$ cat src/rtl/dcc_supervisor.sv
// dcc_supervisor: sequences the DCC reset, qualifies lock over a stability window and retries a bounded number of times.
// Optional periodic recalibration from READY is compiled in when DCC_RECAL_EN is defined.
module dcc_supervisor #(
    parameter int RST_CYC      = 4,
    parameter int TIMEOUT      = 64,
    parameter int STABLE_CYC   = 8,
    parameter int MAX_RETRY    = 3,
    parameter int CNT_W        = 8,
    parameter int RECAL_PERIOD = 4096
) (
    input  logic                             clk,
    input  logic                             rst,
    input  logic                             enable,
    input  logic                             locked_in,
    output logic                             dcc_rst_n,
    output logic                             dcc_ready,
    output logic                             dcc_fail,
    output logic [$clog2(MAX_RETRY+1)-1:0]   retry_cnt,
    output logic [CNT_W-1:0]                 lock_cycles
);
    localparam int RW     = $clog2(MAX_RETRY + 1);
    localparam int MAX_AB = (TIMEOUT > RST_CYC) ? TIMEOUT : RST_CYC;
    localparam int MAXC   = (MAX_AB > STABLE_CYC) ? MAX_AB : STABLE_CYC;
    localparam int CW     = $clog2(MAXC + 1);
    localparam int LC_MAX = (1 << CNT_W) - 1;

    typedef enum logic [2:0] {IDLE, RESET, WAIT_LOCK, STABLE, READY, FAIL} state_t;

    state_t        state, state_nx;
    logic [CW-1:0] cnt;
    logic          retry, recal, rc_done;

`ifdef DCC_RECAL_EN
    localparam int RCW = $clog2(RECAL_PERIOD + 1);
    logic [RCW-1:0] rc;
    assign rc_done = rc == RCW'(RECAL_PERIOD - 1);

    // recalibration timer: counts cycles spent in READY, restarts on every entry
    always_ff @(posedge clk or posedge rst) begin
        if (rst) rc <= '0;
        else     rc <= (state == READY && state_nx == READY) ? rc + 1'b1 : '0;
    end
`else
    // recalibration compiled out: the period can never expire
    assign rc_done = RECAL_PERIOD < 0;
`endif

    // next-state decode; enable=0 overrides everything, lost lock beats recalibration
    always_comb begin
        state_nx = state;
        retry    = 1'b0;
        recal    = 1'b0;
        if (!enable) state_nx = IDLE;
        else begin
            case (state)
                IDLE:      state_nx = RESET;
                RESET:     if (cnt == CW'(RST_CYC - 1)) state_nx = WAIT_LOCK;
                WAIT_LOCK: if (locked_in) state_nx = STABLE;
                           else retry = cnt == CW'(TIMEOUT - 1);
                STABLE:    if (!locked_in) retry = 1'b1;
                           else if (cnt == CW'(STABLE_CYC - 1)) state_nx = READY;
                READY:     if (!locked_in) retry = 1'b1;
                           else if (rc_done) begin
                               state_nx = RESET;
                               recal    = 1'b1;
                           end
                FAIL:      state_nx = FAIL;
                default:   state_nx = IDLE;
            endcase
            if (retry) state_nx = (retry_cnt == RW'(MAX_RETRY)) ? FAIL : RESET;
        end
    end

    // state, phase counter and outputs registered from the next state
    always_ff @(posedge clk or posedge rst) begin
        if (rst) begin
            state       <= IDLE;
            cnt         <= '0;
            dcc_rst_n   <= 1'b0;
            dcc_ready   <= 1'b0;
            dcc_fail    <= 1'b0;
            retry_cnt   <= '0;
            lock_cycles <= '0;
        end else begin
            state     <= state_nx;
            cnt       <= (state_nx != state) ? '0 : cnt + 1'b1;
            dcc_rst_n <= state_nx inside {WAIT_LOCK, STABLE, READY};
            dcc_ready <= state_nx == READY;
            dcc_fail  <= state_nx == FAIL;
            if ((state == IDLE && state_nx == RESET) || recal) retry_cnt <= '0;
            else if (retry && state_nx == RESET)               retry_cnt <= retry_cnt + 1'b1;
            if (state == WAIT_LOCK && state_nx == STABLE)
                lock_cycles <= (32'(cnt) > LC_MAX) ? '1 : CNT_W'(cnt);
        end
    end
endmodule

$ cat config.mk
export PLATFORM = asap7
export DESIGN_NAME = dcc_supervisor
export DESIGN_NICKNAME = d
export VERILOG_FILES = /design/src/rtl/dcc_supervisor.sv
export SDC_FILE = /design/constraint.sdc
export NUM_CORES = 1
export LEC_CHECK = 0
export ABC_AREA = 1
export BUFFER_PORTS_ARGS = -buffer_cell BUFx2_ASAP7_75t_R
export CORE_MARGIN = 1
export CORE_UTILIZATION = 35
export CORNER = TC
export DETAILED_ROUTE_END_ITERATION = 8
export SYNTH_ARGS = -nofsm -noshare
export SYNTH_HDL_FRONTEND = slang
export SYNTH_SLANG_ARGS = --single-unit
export TNS_END_PERCENT = 30
$ cat constraint.sdc
# times in ps, capacitances in fF
create_clock -name clk -period 360 [get_ports clk]
set_input_delay 72 -clock clk [delete_from_list [all_inputs] [get_ports clk]]
set_output_delay 72 -clock clk [all_outputs]
set_load 0.5 [all_outputs]
$ cat asap7_excerpts/config.mk
# From asap7/config.mk (excerpt)
# A value set with ?= is a default, which the design's own settings replace.
export DONT_USE_CELLS          = *x1p*_ASAP7* *xp*_ASAP7*
export DONT_USE_CELLS          += SDF* ICG*
export IO_PLACER_H             ?= M4
export IO_PLACER_V             ?= M5
export PLACE_DENSITY ?= 0.60
export MIN_ROUTING_LAYER       ?= M2
export MIN_CLK_ROUTING_LAYER   ?= M4
export MAX_ROUTING_LAYER       ?= M7
$ cat asap7_excerpts/tech.lef
# From asap7/lef/asap7_tech_1x_201209.lef (excerpt)
LAYER M2
  TYPE ROUTING ;
  DIRECTION HORIZONTAL ;
  WIDTH 0.018 ;
  PITCH 0.045 0.036 ;
END M2
LAYER M3
  TYPE ROUTING ;
  DIRECTION VERTICAL ;
  PITCH 0.036 ;
  WIDTH 0.018 ;
END M3
LAYER M4
  TYPE ROUTING ;
  DIRECTION HORIZONTAL ;
  PITCH 0.048 ;
  WIDTH 0.024 ;
END M4
LAYER M5
  TYPE ROUTING ;
  DIRECTION VERTICAL ;
  PITCH 0.048 ;
  WIDTH 0.024 ;
END M5
LAYER M6
  TYPE ROUTING ;
  DIRECTION HORIZONTAL ;
  PITCH 0.064 ;
  WIDTH 0.032 ;
END M6
LAYER M7
  TYPE ROUTING ;
  DIRECTION VERTICAL ;
  PITCH 0.064 ;
  WIDTH 0.032 ;
  TYPE ROUTING ;
  DIRECTION VERTICAL ;
END M7
# From asap7/lef/asap7sc7p5t_28_R_1x_220121a.lef (excerpt)
SITE asap7sc7p5t
  CLASS CORE ;
  SIZE 0.054 BY 0.270 ;
END asap7sc7p5t
$ cat asap7_excerpts/setRC.tcl
# From asap7/setRC.tcl (excerpt)
# kohm/um and fF/um, for estimates until the routed wires are extracted.
set_layer_rc -layer M2 -resistance 4.62311E-02 -capacitance 1.84542E-01
set_layer_rc -layer M3 -resistance 3.63251E-02 -capacitance 1.53955E-01
set_layer_rc -layer M4 -resistance 2.03083E-02 -capacitance 1.89434E-01
set_layer_rc -layer M5 -resistance 1.93005E-02 -capacitance 1.71593E-01
set_layer_rc -layer M6 -resistance 1.18619E-02 -capacitance 1.76146E-01
set_layer_rc -layer M7 -resistance 1.25311E-02 -capacitance 1.47030E-01
set_wire_rc -signal -resistance 3.23151E-02 -capacitance 1.73323E-01
set_wire_rc -clock -resistance 5.13971E-02 -capacitance 1.44549E-01
$ cat asap7_excerpts/cells.lib
/* An excerpt, not the whole library; the values are those that the flow read. It holds, for a
   selection of cell families, the type with the most instances after synthesis (run 1). Some cells
   of the worst setup path after synthesis (run 1) are included. Some of that path's arcs have their
   delay table, with only the index points near the path's slews and loads. Where several tables fit
   an arc's edges, the slowest sets its delay; tables that set no delay on this path are left out.
   Units and nominal conditions, the same in each file, are given once. Other cells, attributes and
   tables are omitted. */
/* asap7/lib/NLDM/asap7sc7p5t_AO_RVT_TT_nldm_211120.lib.gz */
library (asap7sc7p5t_AO_RVT_TT_nldm_211120) {
  delay_model : table_lookup;
  capacitive_load_unit (1,ff);
  leakage_power_unit : "1pW";
  time_unit : "1ps";
  voltage_unit : "1V";
  input_threshold_pct_fall : 50;
  input_threshold_pct_rise : 50;
  nom_temperature : 25;
  nom_voltage : 0.7;
  output_threshold_pct_fall : 50;
  output_threshold_pct_rise : 50;
  slew_lower_threshold_pct_fall : 10;
  slew_lower_threshold_pct_rise : 10;
  slew_upper_threshold_pct_fall : 90;
  slew_upper_threshold_pct_rise : 90;
  operating_conditions (PVT_0P7V_25C) {
    process : 1;
    temperature : 25;
    voltage : 0.7;
  }
  lu_table_template (delay_template_7x7_x1) {
    variable_1 : input_net_transition;
    variable_2 : total_output_net_capacitance;
  }
  cell (AOI21x1_ASAP7_75t_R) {
    area : 0.11664;
    pin (Y) {
      direction : output;
      function : "(!A1 * !B) + (!A2 * !B)";
      timing () {
        related_pin : "A2";
        timing_sense : negative_unate;
        timing_type : combinational;
        cell_rise (delay_template_7x7_x1) {
          index_1 ("10, 20");
          index_2 ("1.44, 2.88, 5.76, 11.52");
          values ( \
            "14.4887, 20.0967, 31.2791, 53.5571", \
            "17.1697, 22.8172, 33.9947, 56.2696" \
          );
        }
      }
    }
    pin (A1) {
      direction : input;
      capacitance : 1.11252;
    }
    pin (A2) {
      direction : input;
      capacitance : 0.963289;
    }
    pin (B) {
      direction : input;
      capacitance : 1.13437;
    }
  }
}
/* asap7/lib/NLDM/asap7sc7p5t_INVBUF_RVT_TT_nldm_220122.lib.gz */
library (asap7sc7p5t_INVBUF_RVT_TT_nldm_211120) {
  lu_table_template (delay_template_7x7_x1) {
    variable_1 : input_net_transition;
    variable_2 : total_output_net_capacitance;
  }
  cell (BUFx12f_ASAP7_75t_R) {
    area : 0.26244;
    pin (Y) {
      direction : output;
      function : "A";
      timing () {
        related_pin : "A";
        timing_sense : positive_unate;
        timing_type : combinational;
        cell_rise (delay_template_7x7_x1) {
          index_1 ("20, 40, 80");
          index_2 ("5.76, 11.52, 23.04");
          values ( \
            "20.194, 22.7676, 27.2723", \
            "25.062, 27.7024, 32.2982", \
            "31.7529, 34.5034, 39.1339" \
          );
        }
      }
    }
    pin (A) {
      direction : input;
      capacitance : 2.34288;
    }
  }
  cell (INVx1_ASAP7_75t_R) {
    area : 0.04374;
    leakage_power () {
      value : 51.1588;
    }
    pin (Y) {
      direction : output;
      function : "!A";
    }
    pin (A) {
      direction : input;
      capacitance : 0.619928;
    }
  }
}
/* asap7/lib/NLDM/asap7sc7p5t_OA_RVT_TT_nldm_211120.lib.gz */
library (asap7sc7p5t_OA_RVT_TT_nldm_211120) {
  lu_table_template (delay_template_7x7_x1) {
    variable_1 : input_net_transition;
    variable_2 : total_output_net_capacitance;
  }
  cell (OAI21x1_ASAP7_75t_R) {
    area : 0.11664;
    pin (Y) {
      direction : output;
      function : "(!A1 * !A2) + (!B)";
      timing () {
        related_pin : "B";
        timing_sense : negative_unate;
        timing_type : combinational;
        when : "(!A1 * A2)";
        cell_rise (delay_template_7x7_x1) {
          index_1 ("5, 10");
          index_2 ("0.72, 1.44");
          values ( \
            "5.88369, 7.38164", \
            "7.60253, 9.22537" \
          );
        }
      }
    }
    pin (A1) {
      direction : input;
      capacitance : 1.1124;
    }
    pin (A2) {
      direction : input;
      capacitance : 0.952497;
    }
    pin (B) {
      direction : input;
      capacitance : 1.25069;
    }
  }
}
/* asap7/lib/NLDM/asap7sc7p5t_SEQ_RVT_TT_nldm_220123.lib */
library (asap7sc7p5t_SEQ_RVT_TT_nldm_220123) {
  cell (DFFASRHQNx1_ASAP7_75t_R) {
    area : 0.37908;
    leakage_power () {
      value : 288.555;
    }
    pin (QN) {
      direction : output;
      function : "IQN";
    }
    pin (CLK) {
      direction : input;
      capacitance : 0.462899;
    }
    pin (D) {
      direction : input;
      capacitance : 0.561679;
    }
    pin (RESETN) {
      direction : input;
      capacitance : 0.73979;
    }
    pin (SETN) {
      direction : input;
      capacitance : 1.07945;
    }
    ff (IQN,IQNN) {
      clear : "!SETN";
      clocked_on : "CLK";
      next_state : "!D";
      preset : "!RESETN";
    }
  }
}
/* asap7/lib/NLDM/asap7sc7p5t_SIMPLE_RVT_TT_nldm_211120.lib.gz */
library (asap7sc7p5t_SIMPLE_RVT_TT_nldm_211120) {
  lu_table_template (delay_template_7x7_x1) {
    variable_1 : input_net_transition;
    variable_2 : total_output_net_capacitance;
  }
  cell (NAND2x1_ASAP7_75t_R) {
    area : 0.08748;
    leakage_power () {
      value : 91.2355;
    }
    pin (Y) {
      direction : output;
      function : "(!A) + (!B)";
    }
    pin (A) {
      direction : input;
      capacitance : 0.990183;
    }
    pin (B) {
      direction : input;
      capacitance : 0.990331;
    }
  }
  cell (NAND2x2_ASAP7_75t_R) {
    area : 0.1458;
    pin (Y) {
      direction : output;
      function : "(!A) + (!B)";
      timing () {
        related_pin : "A";
        timing_sense : negative_unate;
        timing_type : combinational;
        cell_fall (delay_template_7x7_x1) {
          index_1 ("10, 20");
          index_2 ("1.44, 2.88, 5.76");
          values ( \
            "8.75903, 10.8969, 15.0795", \
            "10.524, 13.0343, 17.5274" \
          );
        }
      }
    }
    pin (A) {
      direction : input;
      capacitance : 1.92205;
    }
    pin (B) {
      direction : input;
      capacitance : 2.03952;
    }
  }
  cell (NOR2x1_ASAP7_75t_R) {
    area : 0.08748;
    leakage_power () {
      value : 82.0628;
    }
    pin (Y) {
      direction : output;
      function : "(!A * !B)";
    }
    pin (A) {
      direction : input;
      capacitance : 1.00136;
    }
    pin (B) {
      direction : input;
      capacitance : 1.01718;
    }
  }
  cell (NOR2x2_ASAP7_75t_R) {
    area : 0.1458;
    pin (Y) {
      direction : output;
      function : "(!A * !B)";
      timing () {
        related_pin : "B";
        timing_sense : negative_unate;
        timing_type : combinational;
        cell_fall (delay_template_7x7_x1) {
          index_1 ("20, 40, 80");
          index_2 ("2.88, 5.76, 11.52");
          values ( \
            "14.945, 20.0166, 29.4381", \
            "19.7415, 26.3428, 36.6075", \
            "26.1443, 35.2838, 48.8873" \
          );
        }
      }
    }
    pin (A) {
      direction : input;
      capacitance : 1.93079;
    }
    pin (B) {
      direction : input;
      capacitance : 2.05083;
    }
  }
}
After elaboration in Yosys (flattened, before gate mapping)
Cells that the tools add are included.

Add/sub/neg operators: 2. Eq/ne operators: 15. Muxes and demuxes: 16. Reductions and logical operators: 7.

Operators with widths (number): $mux W3 (7); $pmux W3 S6 (1); $eq A3 B2 Y1 const B (4); $eq A3 B3 Y1 const B (4); $add A7 B1 Y7 const B (1); $eq A7 B2 Y1 const B (1); $eq A7 B3 Y1 const B (1); $eq A7 B6 Y1 const B (1); $mux W7 (1); $eq A3 B1 Y1 const B (2); $mux W1 (4); $mux W2 (2); $logic_and A1 B1 Y1 (3); $logic_not A3 Y1 (1); $ne A3 B3 Y1 (1); $reduce_bool A3 Y1 (1); $add A2 B1 Y2 const B (1); $eq A2 B2 Y1 const B (1); $pmux W1 S2 (1); $reduce_bool A2 Y1 (1); $reduce_or A2 Y1 (1).

Register bits after elaboration: 22. Input bits: 4. Output and inout bits: 13. Word-level logic and storage cells: 47.

Logic depth before layout (Yosys ltp)
Gate-level depths: netlist (run 1).

Depth after elaboration: 10. Mapped depth: 13. Mapped depth without buffers: 11.

Worst setup path after synthesis (run 1)
No wires, ideal clock.

Path type: reg2reg. Start: register cnt[1]. End: register lock_cycles[1]. Library setup time: 28.1 ps. Data arrival time: 280.2 ps. Required time: 331.9 ps. Setup slack: 51.8 ps. Cell stages (with the launch flop): 12. Path buffers: 1. Clock period less this slack: 308.2 ps. Cell sequence: DFFASRHQNx1 > NOR2x2 > NAND2x2 > NOR2x1 > AOI21x1 > NOR2x2 > NAND2x2 > NAND2x2 > NAND2x2 > BUFx12f > NAND2x2 > OAI21x1.

Cells in the longest elaborated chain, start to end: 8. Elaborated cells between the ends (all ways): 14. Classes of those cells: 4 x eq/ne; 9 x mux; 1 x reduce/logical.

RTL lines: from (decl) (RTL line 30) `logic [CW-1:0] cnt;`; from (signal assigned) (RTL line 86) `cnt <= (state_nx != state) ? '0 : cnt + 1'b1;`; $eq A7 B3 Y1 or $eq A7 B6 Y1 (tied branches) (RTL line 61, 59); $mux W3 or $mux W1 (tied branches) (RTL line 61, 58); $mux W3 or $pmux W1 S2 (tied branches) (RTL line 60, 55); $pmux W3 S6 or $mux W1 (tied branches) (RTL line 55, 53); $mux W3 * (RTL line 70) `if (retry) state_nx = (retry_cnt == RW'(MAX_RETRY)) ? FAIL : RESET;`; $mux W3 * (RTL line 53) `if (!enable) state_nx = IDLE;`; net state_nx[0] (RTL line 29) `state_t state, state_nx;`; $eq A3 B2 Y1 * (RTL line 92) `if (state == WAIT_LOCK && state_nx == STABLE)`; $logic_and A1 B1 Y1 * (RTL line 92); to (signal assigned) (RTL line 93) `lock_cycles <= (32'(cnt) > LC_MAX) ? '1 : CNT_W'(cnt);`; to (decl) (RTL line 19) `output logic [CNT_W-1:0] lock_cycles`.

The timed path passes the listed nets; every way through them passes the cells marked *. The select of a mux whose other input is x is not followed. A chain may end at the register's enable or synchronous reset.

Worst setup path after layout (run 1)
Start: register state[2]. End: register lock_cycles[3].

Cells in the longest elaborated chain, start to end: 8. Elaborated cells between the ends (all ways): 18. Classes of those cells: 6 x eq/ne; 9 x mux; 3 x reduce/logical.

RTL lines: from (decl) (RTL line 29); from (signal assigned) (RTL line 85) `state <= state_nx;`; $eq A3 B3 Y1 or $eq A3 B2 Y1 (tied branches) (RTL line 55) `case (state)`; $reduce_or A2 Y1 (no source line); $pmux W1 S2 (RTL line 55); $mux W1 (RTL line 53); $mux W3 * (RTL line 70); $mux W3 * (RTL line 53); net state_nx[0] (RTL line 29); $eq A3 B2 Y1 * (RTL line 92); $logic_and A1 B1 Y1 * (RTL line 92).

Marked as above.

The excerpt's cells in the synthesized netlist (run 1)
Cells by type: INVx1 (number 28, area of all instances 1.225 um^2); DFFASRHQNx1 (number 22, area of all instances 8.340 um^2); NAND2x1 (number 18, area of all instances 1.575 um^2); NOR2x1 (number 18, area of all instances 1.575 um^2); OAI21x1 (number 13, area of all instances 1.516 um^2); NAND2x2 (number 11, area of all instances 1.604 um^2); AOI21x1 (number 10, area of all instances 1.166 um^2); NOR2x2 (number 6, area of all instances 0.875 um^2); BUFx12f (number 4, area of all instances 1.050 um^2); other types (19) (number 54, area of all instances 6.940 um^2); total (number 184, area of all instances 25.865 um^2).

Cell delays on the worst setup path before layout (run 1)
No wires, ideal clock.

Path type: reg2reg. Clock arrival at the launching flip-flop: 0.0 ps.

Arcs: DFFASRHQNx1 (timing arc CLK to QN, edges rise to rise, slew at the input 0.0 ps, fanout 3, output load 4.10 fF, cell delay 69.3 ps, output arrival 69.3 ps); NOR2x2 (timing arc B to Y, edges rise to fall, slew at the input 49.5 ps, fanout 7, output load 8.49 fF, cell delay 33.7 ps, output arrival 103.0 ps); NAND2x2 (timing arc A to Y, edges fall to rise, slew at the input 39.9 ps, fanout 3, output load 2.87 fF, cell delay 25.2 ps, output arrival 128.2 ps); NOR2x1 (timing arc B to Y, edges rise to fall, slew at the input 26.4 ps, fanout 1, output load 0.96 fF, cell delay 14.0 ps, output arrival 142.2 ps); AOI21x1 (timing arc A2 to Y, edges fall to rise, slew at the input 14.0 ps, fanout 2, output load 3.00 fF, cell delay 21.7 ps, output arrival 163.9 ps); NOR2x2 (timing arc B to Y, edges rise to fall, slew at the input 33.2 ps, fanout 2, output load 3.00 fF, cell delay 18.4 ps, output arrival 182.3 ps); NAND2x2 (timing arc B to Y, edges fall to rise, slew at the input 18.9 ps, fanout 2, output load 3.02 fF, cell delay 16.8 ps, output arrival 199.1 ps); NAND2x2 (timing arc A to Y, edges rise to fall, slew at the input 19.7 ps, fanout 4, output load 3.69 fF, cell delay 14.2 ps, output arrival 213.3 ps); NAND2x2 (timing arc B to Y, edges fall to rise, slew at the input 20.9 ps, fanout 5, output load 6.30 fF, cell delay 24.2 ps, output arrival 237.5 ps); BUFx12f (timing arc A to Y, edges rise to rise, slew at the input 35.6 ps, fanout 10, output load 11.31 fF, cell delay 26.5 ps, output arrival 264.0 ps); NAND2x2 (timing arc B to Y, edges rise to fall, slew at the input 14.6 ps, fanout 1, output load 1.25 fF, cell delay 8.9 ps, output arrival 272.9 ps); OAI21x1 (timing arc B to Y, edges fall to rise, slew at the input 9.9 ps, fanout 1, output load 0.56 fF, cell delay 7.2 ps, output arrival 280.2 ps).

Data arrival time: 280.2 ps. Required time: 331.9 ps. Setup slack: 51.8 ps.

==> qor.tcl, run 1 <==
set qor(status) {finished, final reports clean}
set qor(critPathLaunch) {state[2]$_DFF_PP0_}
set qor(synth_top_flop_cell) {DFFASRHQNx1_ASAP7_75t_R}
set qor(cp.arrival_ps) 372
set qor(drc_errors) 0
set qor(vias_per_cell) 5.32
set qor(hold_slack_ps) 51.5
set qor(worstPathBufferInverterCount) 1
set qor(syn_area_per_cell_um2) 0.141
set qor(syn_inst) 184
set qor(grt_pass1_vias) 1461
set qor(die-width_um) 10.6
set qor(rsz0062_at_grt) {false}
set qor(synth_cell_type_count) 28
set qor(number_of_non_filler_instances_in_the_completed_layout) 282
set qor(critical_path_peak_fanout) 14
set qor(number_of_antenna_cells_inserted) 0
set qor(worst-slew-pin-transition_ps) 191
set qor(slew_headroom_pct) 40.3
set qor(crit_end) {lock_cycles[3]$_DFFE_PP0P_}
set qor(ctsResizeCount) 0
set qor(place.gp.congestion) 0.525
set qor(asyncSetResetFlopFracSynth_pct) 100
set qor(cell_depth_of_the_worst_setup_path) 9
set qor(area_delta_synth_final_pct) 12.1
set qor(timing.final.crit_share_pct) 93.4
set qor(reg2reg_from) {state[2]$_DFF_PP0_}
set qor(yosys_register_bits) 22
set qor(pre_cts_ws_ps) 25.5
set qor(die_height_um) 10.6
set qor(critical-path-top-delay-family) {simple AND/OR/NAND/NOR gates}
set qor(netlist.area_leader.share_pct) 32.2
set qor(synth_largest_area_cell) {DFFASRHQNx1_ASAP7_75t_R}
set qor(grt_pass1_wl_um) 663
set qor(design.portCount) 17
set qor(r2r_slack_ps) 24
set qor(vias) 1499
set qor(power.static_leakage_nw) 20.4
set qor(fp-row-count) 31
set qor(drt-wirelength-per-cell_um) 1.35
set qor(layout_min_cycle_time_ps) 336
set qor(detailedRoute.firstIterationViolations) 23
set qor(commonest_cells_in_the_synthesized_netlist) {INVx1_ASAP7_75t_R, DFFASRHQNx1_ASAP7_75t_R, NAND2x1_ASAP7_75t_R, NOR2x1_ASAP7_75t_R, OAI21x1_ASAP7_75t_R}
set qor(ff2ff_path_depth) 9
set qor(post_cts.repair.setup_buffers) 0
set qor(worstPathCellList) {BUFx3, NAND2x1, NAND2x1, AOI21x1, NOR2x2, NAND2x2, NAND2x2, NAND2x2, OA21x2}
set qor(clock_tree.root_cell) {BUFx2_ASAP7_75t_R}
set qor(initial_core_util_pct) 36.2
set qor(synth-seq-area-share_pct) 32.2
set qor(cts_inserted_buffers) 3
set qor(hold_path.class) {in2reg}
set qor(cts_tree) {done}
set qor(route.final.wire_length_um) 382
set qor(worst_setup_hold_path_clk_slew_ps) 37
set qor(num-fill-cells) 372
set qor(timing.final.setup_violations) 0
set qor(gr-total-overflow) 0
set qor(fin_util_pct) 40.6
set qor(maximum_number_of_pins_on_one_net_before_global_route_repair) 23
set qor(antenna_violating_nets_post_route) 0
set qor(timing.critical_path.required_ps) 396
set qor(reg2reg_end) {lock_cycles[3]$_DFFE_PP0P_}
set qor(yosys-top-cells-area) {DFFASRHQNx1_ASAP7_75t_R, NAND2x2_ASAP7_75t_R, NAND2x1_ASAP7_75t_R, NOR2x1_ASAP7_75t_R, OAI21x1_ASAP7_75t_R}
set qor(die_area_um2) 112
set qor(portBuffers) 15
set qor(cellPowerDensity_mw_per_mm2) 8670
set qor(clock_tree.htree_level_count) 1
set qor(grt_use_total_pct) 4.62
set qor(vdd_drop_max_mv) 2.25
set qor(top_achievable_clock_speed_mhz) 2980
set qor(core_um2) 71.4
set qor(dpl.hpwl_um) 319
set qor(critical_path.slowest_cell) {DFFASRHQNx1_ASAP7_75t_R}
set qor(crit_path_end_kind) {flop}
set qor(critPathMaxStageDelay_ps) 92
set qor(critical_path_class) {reg2reg}
set qor(timing.critical_path.mode_cell) {NAND2x2_ASAP7_75t_R}
set qor(maxCapViolations) 0
set qor(fin_nets) 226
set qor(final_sum_of_negative_setup_slack_ps) 0
set qor(slew_violations) 0
set qor(dp.cells) 279
set qor(cts_num_sinks) 22
set qor(crit_path_start_kind) {flop}
set qor(count_leader_synth) {INVx1_ASAP7_75t_R}
set qor(ys_warn_count) 1
set qor(skew_ps) 4.28
set qor(share_of_layout_cells_above_drive_strength_1_pct) 29.5
set qor(clk_latency_ps) 47
set qor(netlist_area_um2) 25.9
set qor(clock_tree.buffer_depth) 2
set qor(finalWorstSetupSlack_ps) 23.9
set qor(firstDrtPassIters) 2
set qor(ctsHoldBuffers) 0
set qor(final-hold-violation-count) 0
layout by cell type (no fill, tap or decap), drive strengths merged, types with 4 or more instances in the layout:
cell type  count
BUF           23
NAND2         29
XOR2           5
DFFASRHQN     22
NAND3          9
INV           34
OA21           6
AOI21         10
AND2           4
NOR2          24
NOR3          10
TIEHI         22
OAI21         13
layout make-up:
| cell class | instances | area, um^2 | share of cell area [%] |
|---|---|---|---|
| Inverter | 34 | 1.63 | 5.63 |
| Multi-Input combinational cell | 118 | 14.4 | 49.6 |
| Tap cell | 62 | 1.81 | 6.24 |
| Tie cell | 23 | 1.01 | 3.47 |
| Timing Repair Buffer | 20 | 1.59 | 5.48 |
| Sequential cell | 22 | 8.34 | 28.8 |
| Clock buffer | 3 | 0.219 | 0.755 |
worst min path at each step:
stage	slack, ps	cells past startpoint	endpoint	startpoint
3_5_place_dp	67	1	lock_cycles[1]$_DFFE_PP0P_	cnt[1]$_DFF_PP0_
5_1_grt	51	3	state[0]$_DFF_PP0_	enable
3_3_place_gp	66	1	lock_cycles[1]$_DFFE_PP0P_	cnt[1]$_DFF_PP0_
4_1_cts	51	3	state[0]$_DFF_PP0_	enable
2_1_floorplan	64	1	lock_cycles[1]$_DFFE_PP0P_	cnt[1]$_DFF_PP0_
6_report	52	3	state[0]$_DFF_PP0_	enable
metrics by stage:
stage	power (W)	instance area, um^2
2_1_floorplan	0.000205	26.8
3_3_place_gp	0.000224	28.8
3_5_place_dp	0.000224	28.8
4_1_cts	0.000254	29.0
5_1_grt	0.000263	29.0
6_report	0.000251	29.0
routing by layer:
metal	vias up	track usage, %	routed length, um
M7	-	0	0
M6	0	0	0
M5	0	0.944	8
M4	12	1.60	26
M3	51	9.64	196
M2	824	10.2	151
M1	612	-	-
worst register-to-register path, delay by kind of cell (launching register included):
family / cells / stage delay [ps]
AOI/OAI and AO/OA: 2 / 63
DFF: 1 / 92
buffers and inverters: 1 / 38
and+or+nand+nor: 6 / 132
flip-flops by register name, indices dropped and copies added (netlist names):
| signal | count |
|---|---|
| lock_cycles | 7 |
| dcc_ready | 1 |
| retry_cnt | 2 |
| cnt | 7 |
| dcc_fail | 1 |
| dcc_rst_n | 1 |
| state | 3 |
report_power, final:
| group | switching, W | internal (W) | total, W | leakage [nW] |
|---|---|---|---|---|
| combinational | 0.0000700 | 0.0000563 | 0.000126 | 16.7 |
| clock | 0.0000210 | 0.00000875 | 0.0000297 | 0.205 |
| sequential | 0.0000173 | 0.0000779 | 0.0000952 | 3.50 |
| total | 0.000108 | 0.000143 | 0.000251 | 20.4 |
kinds of logic (layout without fill, tap and decap cells):
group                  Yosys count  in the layout  share of synthesized area, %
AO/OA/AOI/OAI                   33             33                          14.8
XOR/XNOR                         7              7                          4.34
buffers and inverters           42             57                          11.8
flip-flops                      22             22                          32.2
other                            2             23                         0.338
AND/OR/NAND/NOR                 78             78                          36.5
(Power assumes the default switching activity.)
==> run 2, diff against run 1 <==
--- a/config.mk
+++ b/config.mk
@@ -7,10 +7,13 @@
 export LEC_CHECK = 0
 export ABC_AREA = 1
 export BUFFER_PORTS_ARGS = -buffer_cell BUFx2_ASAP7_75t_R
+export CELL_PAD_IN_SITES_DETAIL_PLACEMENT = 1
+export CELL_PAD_IN_SITES_GLOBAL_PLACEMENT = 1
 export CORE_MARGIN = 1
 export CORE_UTILIZATION = 35
 export CORNER = TC
 export DETAILED_ROUTE_END_ITERATION = 8
+export PLACE_DENSITY_LB_ADDON = 0.1
 export SYNTH_ARGS = -nofsm -noshare
 export SYNTH_HDL_FRONTEND = slang
 export SYNTH_SLANG_ARGS = --single-unit
==> qor.tcl, run 2 (synthesis gave the netlist of run 1 again) <==
set qor(status) {finished, final reports clean}
set qor(layout_common_cells) {INVx1_ASAP7_75t_R, DFFASRHQNx1_ASAP7_75t_R, TIEHIx1_ASAP7_75t_R}
set qor(clock_tree.root_cell) {BUFx2_ASAP7_75t_R}
set qor(place.gp.congestion) 0.556 ;# +6.0%
set qor(worstPathCellList) {BUFx3, NAND2x2, NOR2x2, NOR2x2, NAND2x2, INVx2, NAND2x1, OAI21x1, NAND2x2, NAND2x2, OA21x2}
set qor(crit_end) {lock_cycles[2]$_DFFE_PP0P_}
set qor(initial_core_util_pct) 36.2 ;# unchanged
set qor(gr-usage-m4_pct) 1.38 ;# -0.22 points
set qor(number_of_antenna_cells_inserted) 0 ;# unchanged
set qor(num-fill-cells) 457 ;# +23%
set qor(hold_depth) 3 ;# unchanged
set qor(critical_path_class) {reg2reg}
set qor(critPathLaunch) {state[1]$_DFF_PP0_}
set qor(critical_path.slowest_cell) {DFFASRHQNx1_ASAP7_75t_R}
set qor(pre_cts_ws_ps) 25.6 ;# +0.131 ps
set qor(rsz0062_at_grt) {false}
set qor(dpl.hpwl_um) 365 ;# +15%
set qor(portBuffers) 15 ;# unchanged
set qor(skew_ps) 5.39 ;# +1.11 ps
set qor(busiest_layer) {M3}
set qor(multi_input_comb_area_um2) 14.4 ;# unchanged
set qor(crit_path_start_kind) {flop}
set qor(area_delta_synth_final_pct) 12.0 ;# about the same
set qor(fin_util_pct) 40.6 ;# about the same
set qor(finalWorstSetupSlack_ps) 20.4 ;# -3.55 ps
set qor(core_um2) 71.4 ;# unchanged
set qor(timing.critical_path.mode_cell) {NAND2x2_ASAP7_75t_R}
set qor(design_area_um2) 29.0 ;# about the same
set qor(gr-total-overflow) 0 ;# unchanged
set qor(most_common_cell_after_layout_fill_and_taps_aside) {INVx1_ASAP7_75t_R}
set qor(register_area_um2) 8.34 ;# unchanged
set qor(timing.critical_path.required_ps) 393 ;# -2 ps
set qor(timing.final.crit_share_pct) 94.3 ;# +0.99 points
set qor(grt_use_total_pct) 5.16 ;# +0.54 points
set qor(cts_inserted_buffers) 3 ;# unchanged
set qor(route.final.wire_length_um) 441 ;# +15%
set qor(number_of_non_filler_instances_in_the_completed_layout) 282 ;# unchanged
set qor(share_of_layout_cells_above_drive_strength_1_pct) 29.5 ;# unchanged
set qor(worst_setup_hold_path_clk_slew_ps) 39 ;# +3 ps
set qor(power.static_leakage_nw) 20.3 ;# -0.64%
set qor(drt-wirelength-per-cell_um) 1.56 ;# +15%
set qor(die_height_um) 10.6 ;# unchanged
set qor(reg.largest.list) {cnt (7), lock_cycles (7), state (3)}
set qor(vias_per_cell) 5.30 ;# -0.27%
set qor(grt_pass1_vias) 1549 ;# +6.0%
set qor(ctsHoldBuffers) 0 ;# unchanged
set qor(drc_errors) 0 ;# unchanged
set qor(antenna_violating_nets_post_route) 0 ;# unchanged
set qor(slew_violations) 0 ;# unchanged
set qor(grt_pass1_wl_um) 735 ;# +11%
set qor(fin_nets) 225 ;# -0.44%
set qor(slew_headroom_pct) 41.7 ;# +1.4 points
set qor(timing.final.setup_violations) 0 ;# unchanged
set qor(vias) 1495 ;# -0.27%
set qor(worst-slew-pin-transition_ps) 187 ;# -4.46 ps
set qor(die_area_um2) 112 ;# unchanged
set qor(ff2ff_path_depth) 11 ;# +2
set qor(vdd_drop_max_mv) 2.34 ;# +3.9%
set qor(critical_path_peak_fanout) 14 ;# unchanged
set qor(top_achievable_clock_speed_mhz) 2940 ;# -1.0%
set qor(design.portCount) 17 ;# unchanged
set qor(hold_path.class) {in2reg}
set qor(layout_min_cycle_time_ps) 340 ;# +3.55 ps
set qor(firstDrtPassIters) 3 ;# +1
set qor(clk_latency_ps) 49 ;# +2 ps
set qor(groute.layer.m2.usage_pct) 11.2 ;# +0.99 points
set qor(cts_num_sinks) 22 ;# unchanged
set qor(r2r_slack_ps) 20 ;# -4 ps
set qor(maxCapViolations) 0 ;# unchanged
set qor(crit_path_end_kind) {flop}
set qor(ctsResizeCount) 0 ;# unchanged
set qor(cts_tree) {done}
set qor(maximum_number_of_pins_on_one_net_before_global_route_repair) 23 ;# unchanged
set qor(clock_tree.buffer_depth) 2 ;# unchanged
set qor(dp.cells) 278 ;# -0.36%
set qor(reg2reg_from) {state[1]$_DFF_PP0_}
set qor(detailedRoute.firstIterationViolations) 27 ;# +17%
set qor(total_placed_instance_area_um2) 28.7 ;# -0.30%
set qor(clock_tree.htree_level_count) 1 ;# unchanged
set qor(cellPowerDensity_mw_per_mm2) 8780 ;# +1.3%
set qor(fp-row-count) 31 ;# unchanged
set qor(final-hold-violation-count) 0 ;# unchanged
set qor(cp.arrival_ps) 373 ;# about the same
set qor(post_cts.repair.setup_buffers) 0 ;# unchanged
set qor(die-width_um) 10.6 ;# unchanged
set qor(final_sum_of_negative_setup_slack_ps) 0 ;# unchanged
set qor(critPathMaxStageDelay_ps) 63 ;# -30 ps
set qor(grt_use_m3_pct) 11.4 ;# +1.7 points
set qor(reg2reg_end) {lock_cycles[2]$_DFFE_PP0P_}
-- run 2: cell count changes in the layout (fill, tap and decap cells not counted) --
cell | previous run | this run
BUFx3_ASAP7_75t_R | 4 | 3
INVx3_ASAP7_75t_R | 1 | 2
-- run 2: how the worst min path moves through the flow --
| stage | endpoint | start | slack [ps] |
|---|---|---|---|
| 2_1_floorplan | lock_cycles[1]$_DFFE_PP0P_ | cnt[1]$_DFF_PP0_ | 64 |
| 3_3_place_gp | lock_cycles[1]$_DFFE_PP0P_ | cnt[1]$_DFF_PP0_ | 67 |
| 3_5_place_dp | lock_cycles[1]$_DFFE_PP0P_ | cnt[1]$_DFF_PP0_ | 67 |
| 4_1_cts | state[0]$_DFF_PP0_ | enable | 50 |
| 5_1_grt | state[0]$_DFF_PP0_ | enable | 52 |
| 6_report | state[0]$_DFF_PP0_ | enable | 52 |
-- run 2: area by class of cell --
cell class / instances / share of cell area, %
Inverter: 34 / 5.64
Clock inverter: 1 / 0.252
Tie cell: 23 / 3.47
Multi-Input combinational cell: 118 / 49.7
Sequential cell: 22 / 28.8
Tap cell: 62 / 6.24
Timing Repair Buffer: 19 / 5.18
Clock buffer: 3 / 0.755
-- run 2: power breakdown --
| part | switching, W | internal, W | total, W | leakage (nW) |
|---|---|---|---|---|
| Combinational | 0.0000709 | 0.0000562 | 0.000127 | 16.5 |
| Clock | 0.0000226 | 0.00000985 | 0.0000324 | 0.281 |
| Sequential | 0.0000170 | 0.0000778 | 0.0000948 | 3.50 |
| Total | 0.000110 | 0.000144 | 0.000254 | 20.3 |
-- run 2: worst max-delay path: cells and delay by family, from the launching register on --
family / cells / cell delay, ps
AND/OR/NAND/NOR: 7 / 145
flip-flops: 1 / 63
AO/OA/AOI/OAI: 2 / 58
buffers and inverters: 2 / 45
-- run 2: metrics by stage --
step                hold WS, ps  power (W)
finish                     52.1   0.000254
global route               51.5   0.000266
CTS                        50.0   0.000258
detailed placement         67.3   0.000225
global placement           66.9   0.000224
floorplan                  64.3   0.000205
-- run 2: per-layer routing --
| metal | routed length, um | share of wire (%) |
|---|---|---|
| M7 | 0 | 0 |
| M6 | 0 | 0 |
| M5 | 11 | 2.5 |
| M4 | 15 | 3.4 |
| M3 | 238 | 54 |
| M2 | 176 | 40 |
==> run 3, diff against run 2 <==
--- a/config.mk
+++ b/config.mk
@@ -5,14 +5,13 @@
 export SDC_FILE = /design/constraint.sdc
 export NUM_CORES = 1
 export LEC_CHECK = 0
-export ABC_AREA = 1
 export BUFFER_PORTS_ARGS = -buffer_cell BUFx2_ASAP7_75t_R
 export CELL_PAD_IN_SITES_DETAIL_PLACEMENT = 1
 export CELL_PAD_IN_SITES_GLOBAL_PLACEMENT = 1
-export CORE_MARGIN = 1
 export CORE_UTILIZATION = 35
 export CORNER = TC
 export DETAILED_ROUTE_END_ITERATION = 8
+export MAX_ROUTING_LAYER = M5
 export PLACE_DENSITY_LB_ADDON = 0.1
 export SYNTH_ARGS = -nofsm -noshare
 export SYNTH_HDL_FRONTEND = slang
==> qor.tcl, run 3 <==
set qor(status) {finished, final reports clean}
set qor(drc_errors) 0 ;# unchanged
set qor(critPathMaxStageDelay_ps) 67 ;# +4 ps
set qor(post_synth_fa_ha_maj_area_fraction_pct) 0 ;# unchanged
set qor(reg.largest.list) {cnt (7), lock_cycles (7), state (3)}
set qor(asyncSetResetFlopFracSynth_pct) 100 ;# unchanged
set qor(syn_area_per_cell_um2) 0.138 ;# -1.5%
set qor(power.static_leakage_nw) 17.5 ;# -14%
set qor(worstPathBufferInverterCount) 1 ;# -1
set qor(cp.arrival_ps) 366 ;# -7 ps
set qor(hold_slack_ps) 54.6 ;# +2.46 ps
set qor(dpl.hpwl_um) 294 ;# -20%
set qor(post_synth_xor_area_fraction_pct) 1.63 ;# -2.7 points
set qor(worst_setup_hold_path_clk_slew_ps) 40 ;# about the same
set qor(netlist.area_leader.share_pct) 42.4 ;# +10 points
set qor(cts_tree) {done}
set qor(grt_pass1_vias) 1345 ;# -13%
set qor(initial_core_util_pct) 36.2 ;# -0.040 points
set qor(synth_comb_area_leader) {simple AND/OR/NAND/NOR gates}
set qor(detailedRoute.firstIterationViolations) 19 ;# -30%
set qor(slew_violations) 0 ;# unchanged
set qor(area_delta_synth_final_pct) 20.0
set qor(cts_num_sinks) 22 ;# unchanged
set qor(grt_use_total_pct) 7.00 ;# +1.8 points
set qor(firstDrtPassIters) 2 ;# -1
set qor(timing.critical_path.required_ps) 392 ;# -2 ps
set qor(fp-row-count) 27 ;# -13%
set qor(final-hold-violation-count) 0 ;# unchanged
set qor(post_cts.repair.setup_buffers) 0 ;# unchanged
set qor(core_um2) 54.3 ;# -24%
set qor(top_achievable_clock_speed_mhz) 2990 ;# +1.5%
set qor(ctsHoldBuffers) 0 ;# unchanged
set qor(rsz0062_at_grt) {false}
set qor(maximum_number_of_pins_on_one_net_before_global_route_repair) 23 ;# unchanged
set qor(timing.final.crit_share_pct) 93.0 ;# -1.4 points
set qor(critical_path_peak_fanout) 7 ;# -7
set qor(skew_ps) 5.04 ;# -0.356 ps
set qor(die_height_um) 9.49 ;# -10%
set qor(drt-wirelength-per-cell_um) 1.54 ;# -1.5%
set qor(ctsResizeCount) 0 ;# unchanged
set qor(synth_largest_area_cell) {DFFASRHQNx1_ASAP7_75t_R}
set qor(portBuffers) 15 ;# unchanged
set qor(die-width_um) 9.49 ;# -10%
set qor(share_of_layout_cells_above_drive_strength_1_pct) 33.3 ;# +3.8 points
set qor(timing.critical_path.mode_cell) {AND4x1_ASAP7_75t_R}
set qor(die_area_um2) 90.1 ;# -20%
set qor(vias) 1348 ;# -9.8%
set qor(clk_latency_ps) 49 ;# about the same
set qor(layout_common_cells) {DFFASRHQNx1_ASAP7_75t_R, TIEHIx1_ASAP7_75t_R, INVx1_ASAP7_75t_R}
set qor(slew_headroom_pct) 42.2 ;# +0.55 points
set qor(fin_nets) 188 ;# -16%
set qor(yosys-top-cells-area) {DFFASRHQNx1_ASAP7_75t_R, NAND2x1_ASAP7_75t_R, INVx1_ASAP7_75t_R, OA21x2_ASAP7_75t_R, AO31x2_ASAP7_75t_R}
set qor(synth_simple_gate_area_share_pct) 27.7 ;# -8.9 points
set qor(final_sum_of_negative_setup_slack_ps) 0 ;# unchanged
set qor(clock_tree.htree_level_count) 1 ;# unchanged
set qor(crit_path_start_kind) {flop}
set qor(clock_tree.buffer_depth) 2 ;# unchanged
set qor(synth_top_flop_cell) {DFFASRHQNx1_ASAP7_75t_R}
set qor(commonest_cells_in_the_synthesized_netlist) {DFFASRHQNx1_ASAP7_75t_R, INVx1_ASAP7_75t_R, NAND2x1_ASAP7_75t_R}
set qor(cts_inserted_buffers) 3 ;# unchanged
set qor(critical_path_class) {reg2reg}
set qor(ys_warn_count) 1 ;# unchanged
set qor(number_of_antenna_cells_inserted) 0 ;# unchanged
set qor(vdd_drop_max_mv) 1.70 ;# -27%
set qor(critical_path.slowest_cell) {DFFASRHQNx1_ASAP7_75t_R}
set qor(vias_per_cell) 5.69 ;# +7.3%
set qor(yosys_register_bits) 22 ;# unchanged
set qor(route.final.wire_length_um) 365 ;# -17%
set qor(syn_inst) 142 ;# -23%
set qor(critical-path-top-delay-family) {simple AND/OR/NAND/NOR gates}
set qor(clock_tree.root_cell) {BUFx2_ASAP7_75t_R}
set qor(hold_path.class) {in2reg}
set qor(crit_path_end_kind) {flop}
set qor(gr-total-overflow) 0 ;# unchanged
set qor(timing.final.setup_violations) 0 ;# unchanged
set qor(synth_cell_type_count) 29 ;# +3.6%
set qor(synth-compound-area-share_pct) 18.5 ;# +3.7 points
set qor(grt_pass1_wl_um) 619 ;# -16%
set qor(netlist_area_um2) 19.7 ;# -24%
set qor(count_leader_synth) {DFFASRHQNx1_ASAP7_75t_R}
set qor(design.portCount) 17 ;# unchanged
set qor(antenna_violating_nets_post_route) 0 ;# unchanged
set qor(layout_min_cycle_time_ps) 335 ;# -4.88 ps
set qor(maxCapViolations) 0 ;# unchanged
set qor(worst-slew-pin-transition_ps) 185 ;# -1.75 ps
set qor(place.gp.congestion) 0.527 ;# -5.3%
set qor(cellPowerDensity_mw_per_mm2) 8730 ;# -0.55%
set qor(total_placed_instance_area_um2) 23.3 ;# -19%
set qor(synth-seq-area-share_pct) 42.4 ;# +10 points
set qor(design_area_um2) 23.6 ;# -19%
set qor(worstPathCellList) {BUFx3, AND4x1, AND4x1, AO21x1, AND4x1, OR4x1, AND4x2}
==> run 3: cell types whose count changed after synthesis, sizes merged, moves of 5 or more <==
| cell | previous run | this run |
|---|---|---|
| OR2 | 0 | 5 |
| AND4 | 0 | 8 |
| NAND2 | 29 | 15 |
| NOR3 | 10 | 1 |
| OAI21 | 13 | 4 |
| INV | 34 | 21 |
| AND3 | 2 | 7 |
| NAND3 | 9 | 2 |
| AOI21 | 10 | 3 |
| NOR2 | 24 | 2 |
==> run 3: cell families after synthesis <==
group	count (synthesis)
AOI/OAI and AO/OA	29
xor gates and xnor gates	2
buffers and inverters	31
DFF	22
other	2
and+or+nand+nor	56
==> run 3: layout make-up <==
type                            instances  area [um^2]
Clock buffer                            3        0.219
Clock inverter                          1       0.0729
Fill cell                             373         30.7
Inverter                               21        0.919
Multi-Input combinational cell         87         9.39
Sequential cell                        22         8.34
Tap cell                               54         1.57
Tie cell                               23         1.01
Timing Repair Buffer                   26         2.06
==> run 3: final timing paths <==
path | end | from | cells past startpoint | slack, ps
setup / recovery | cnt[6]$_DFF_PP0_ | cnt[4]$_DFF_PP0_ | 7 | 25
hold / removal | retry_cnt[0]$_DFFE_PP0P_ | enable | 3 | 55
setup reg to reg | cnt[6]$_DFF_PP0_ | cnt[4]$_DFF_PP0_ | 7 | 25
hold reg to reg | lock_cycles[3]$_DFFE_PP0P_ | lock_cycles[3]$_DFFE_PP0P_ | 2 | 69
max in group asynchronous | cnt[5]$_DFF_PP0_ | rst | 2 | 264
min in group asynchronous | lock_cycles[6]$_DFFE_PP0P_ | rst | 2 | 64
==> run 3: stage by stage <==
stage | total power [W] | util [%] | setup WS (ps) | std cells
floorplan | 0.000156 | - | 5.36 | 163
global placement | 0.000175 | 42.9 | 37.1 | 233
detailed placement | 0.000176 | 42.9 | 33.5 | 233
CTS | 0.000208 | 43.4 | 27.6 | 237
global route | 0.000215 | 43.4 | 15.0 | 237
finish | 0.000206 | 43.4 | 25.2 | 237
==> run 3: layer usage <==
layer	part of all wire (%)	global-route usage (%)	routed length [um]
M7	0	-	0
M6	0	-	0
M5	2.2	0.912	8
M4	4.9	1.65	18
M3	50	11.3	184
M2	42	12.1	155
==> run 3: power breakdown <==
group / internal (W) / switching, W / leakage, nW
logic: 0.0000455 / 0.0000434 / 13.8
clock network: 0.00000985 / 0.0000229 / 0.281
registers: 0.0000760 / 0.00000821 / 3.35
==> run 3: worst register-to-register path: cells and delay by family, from the launching register on <==
family                 cells  stage delay (ps)
flip-flops                 1               67
AO/OA/AOI/OAI              1               24
buffers and inverters      1               25
AND/OR/NAND/NOR            5              202
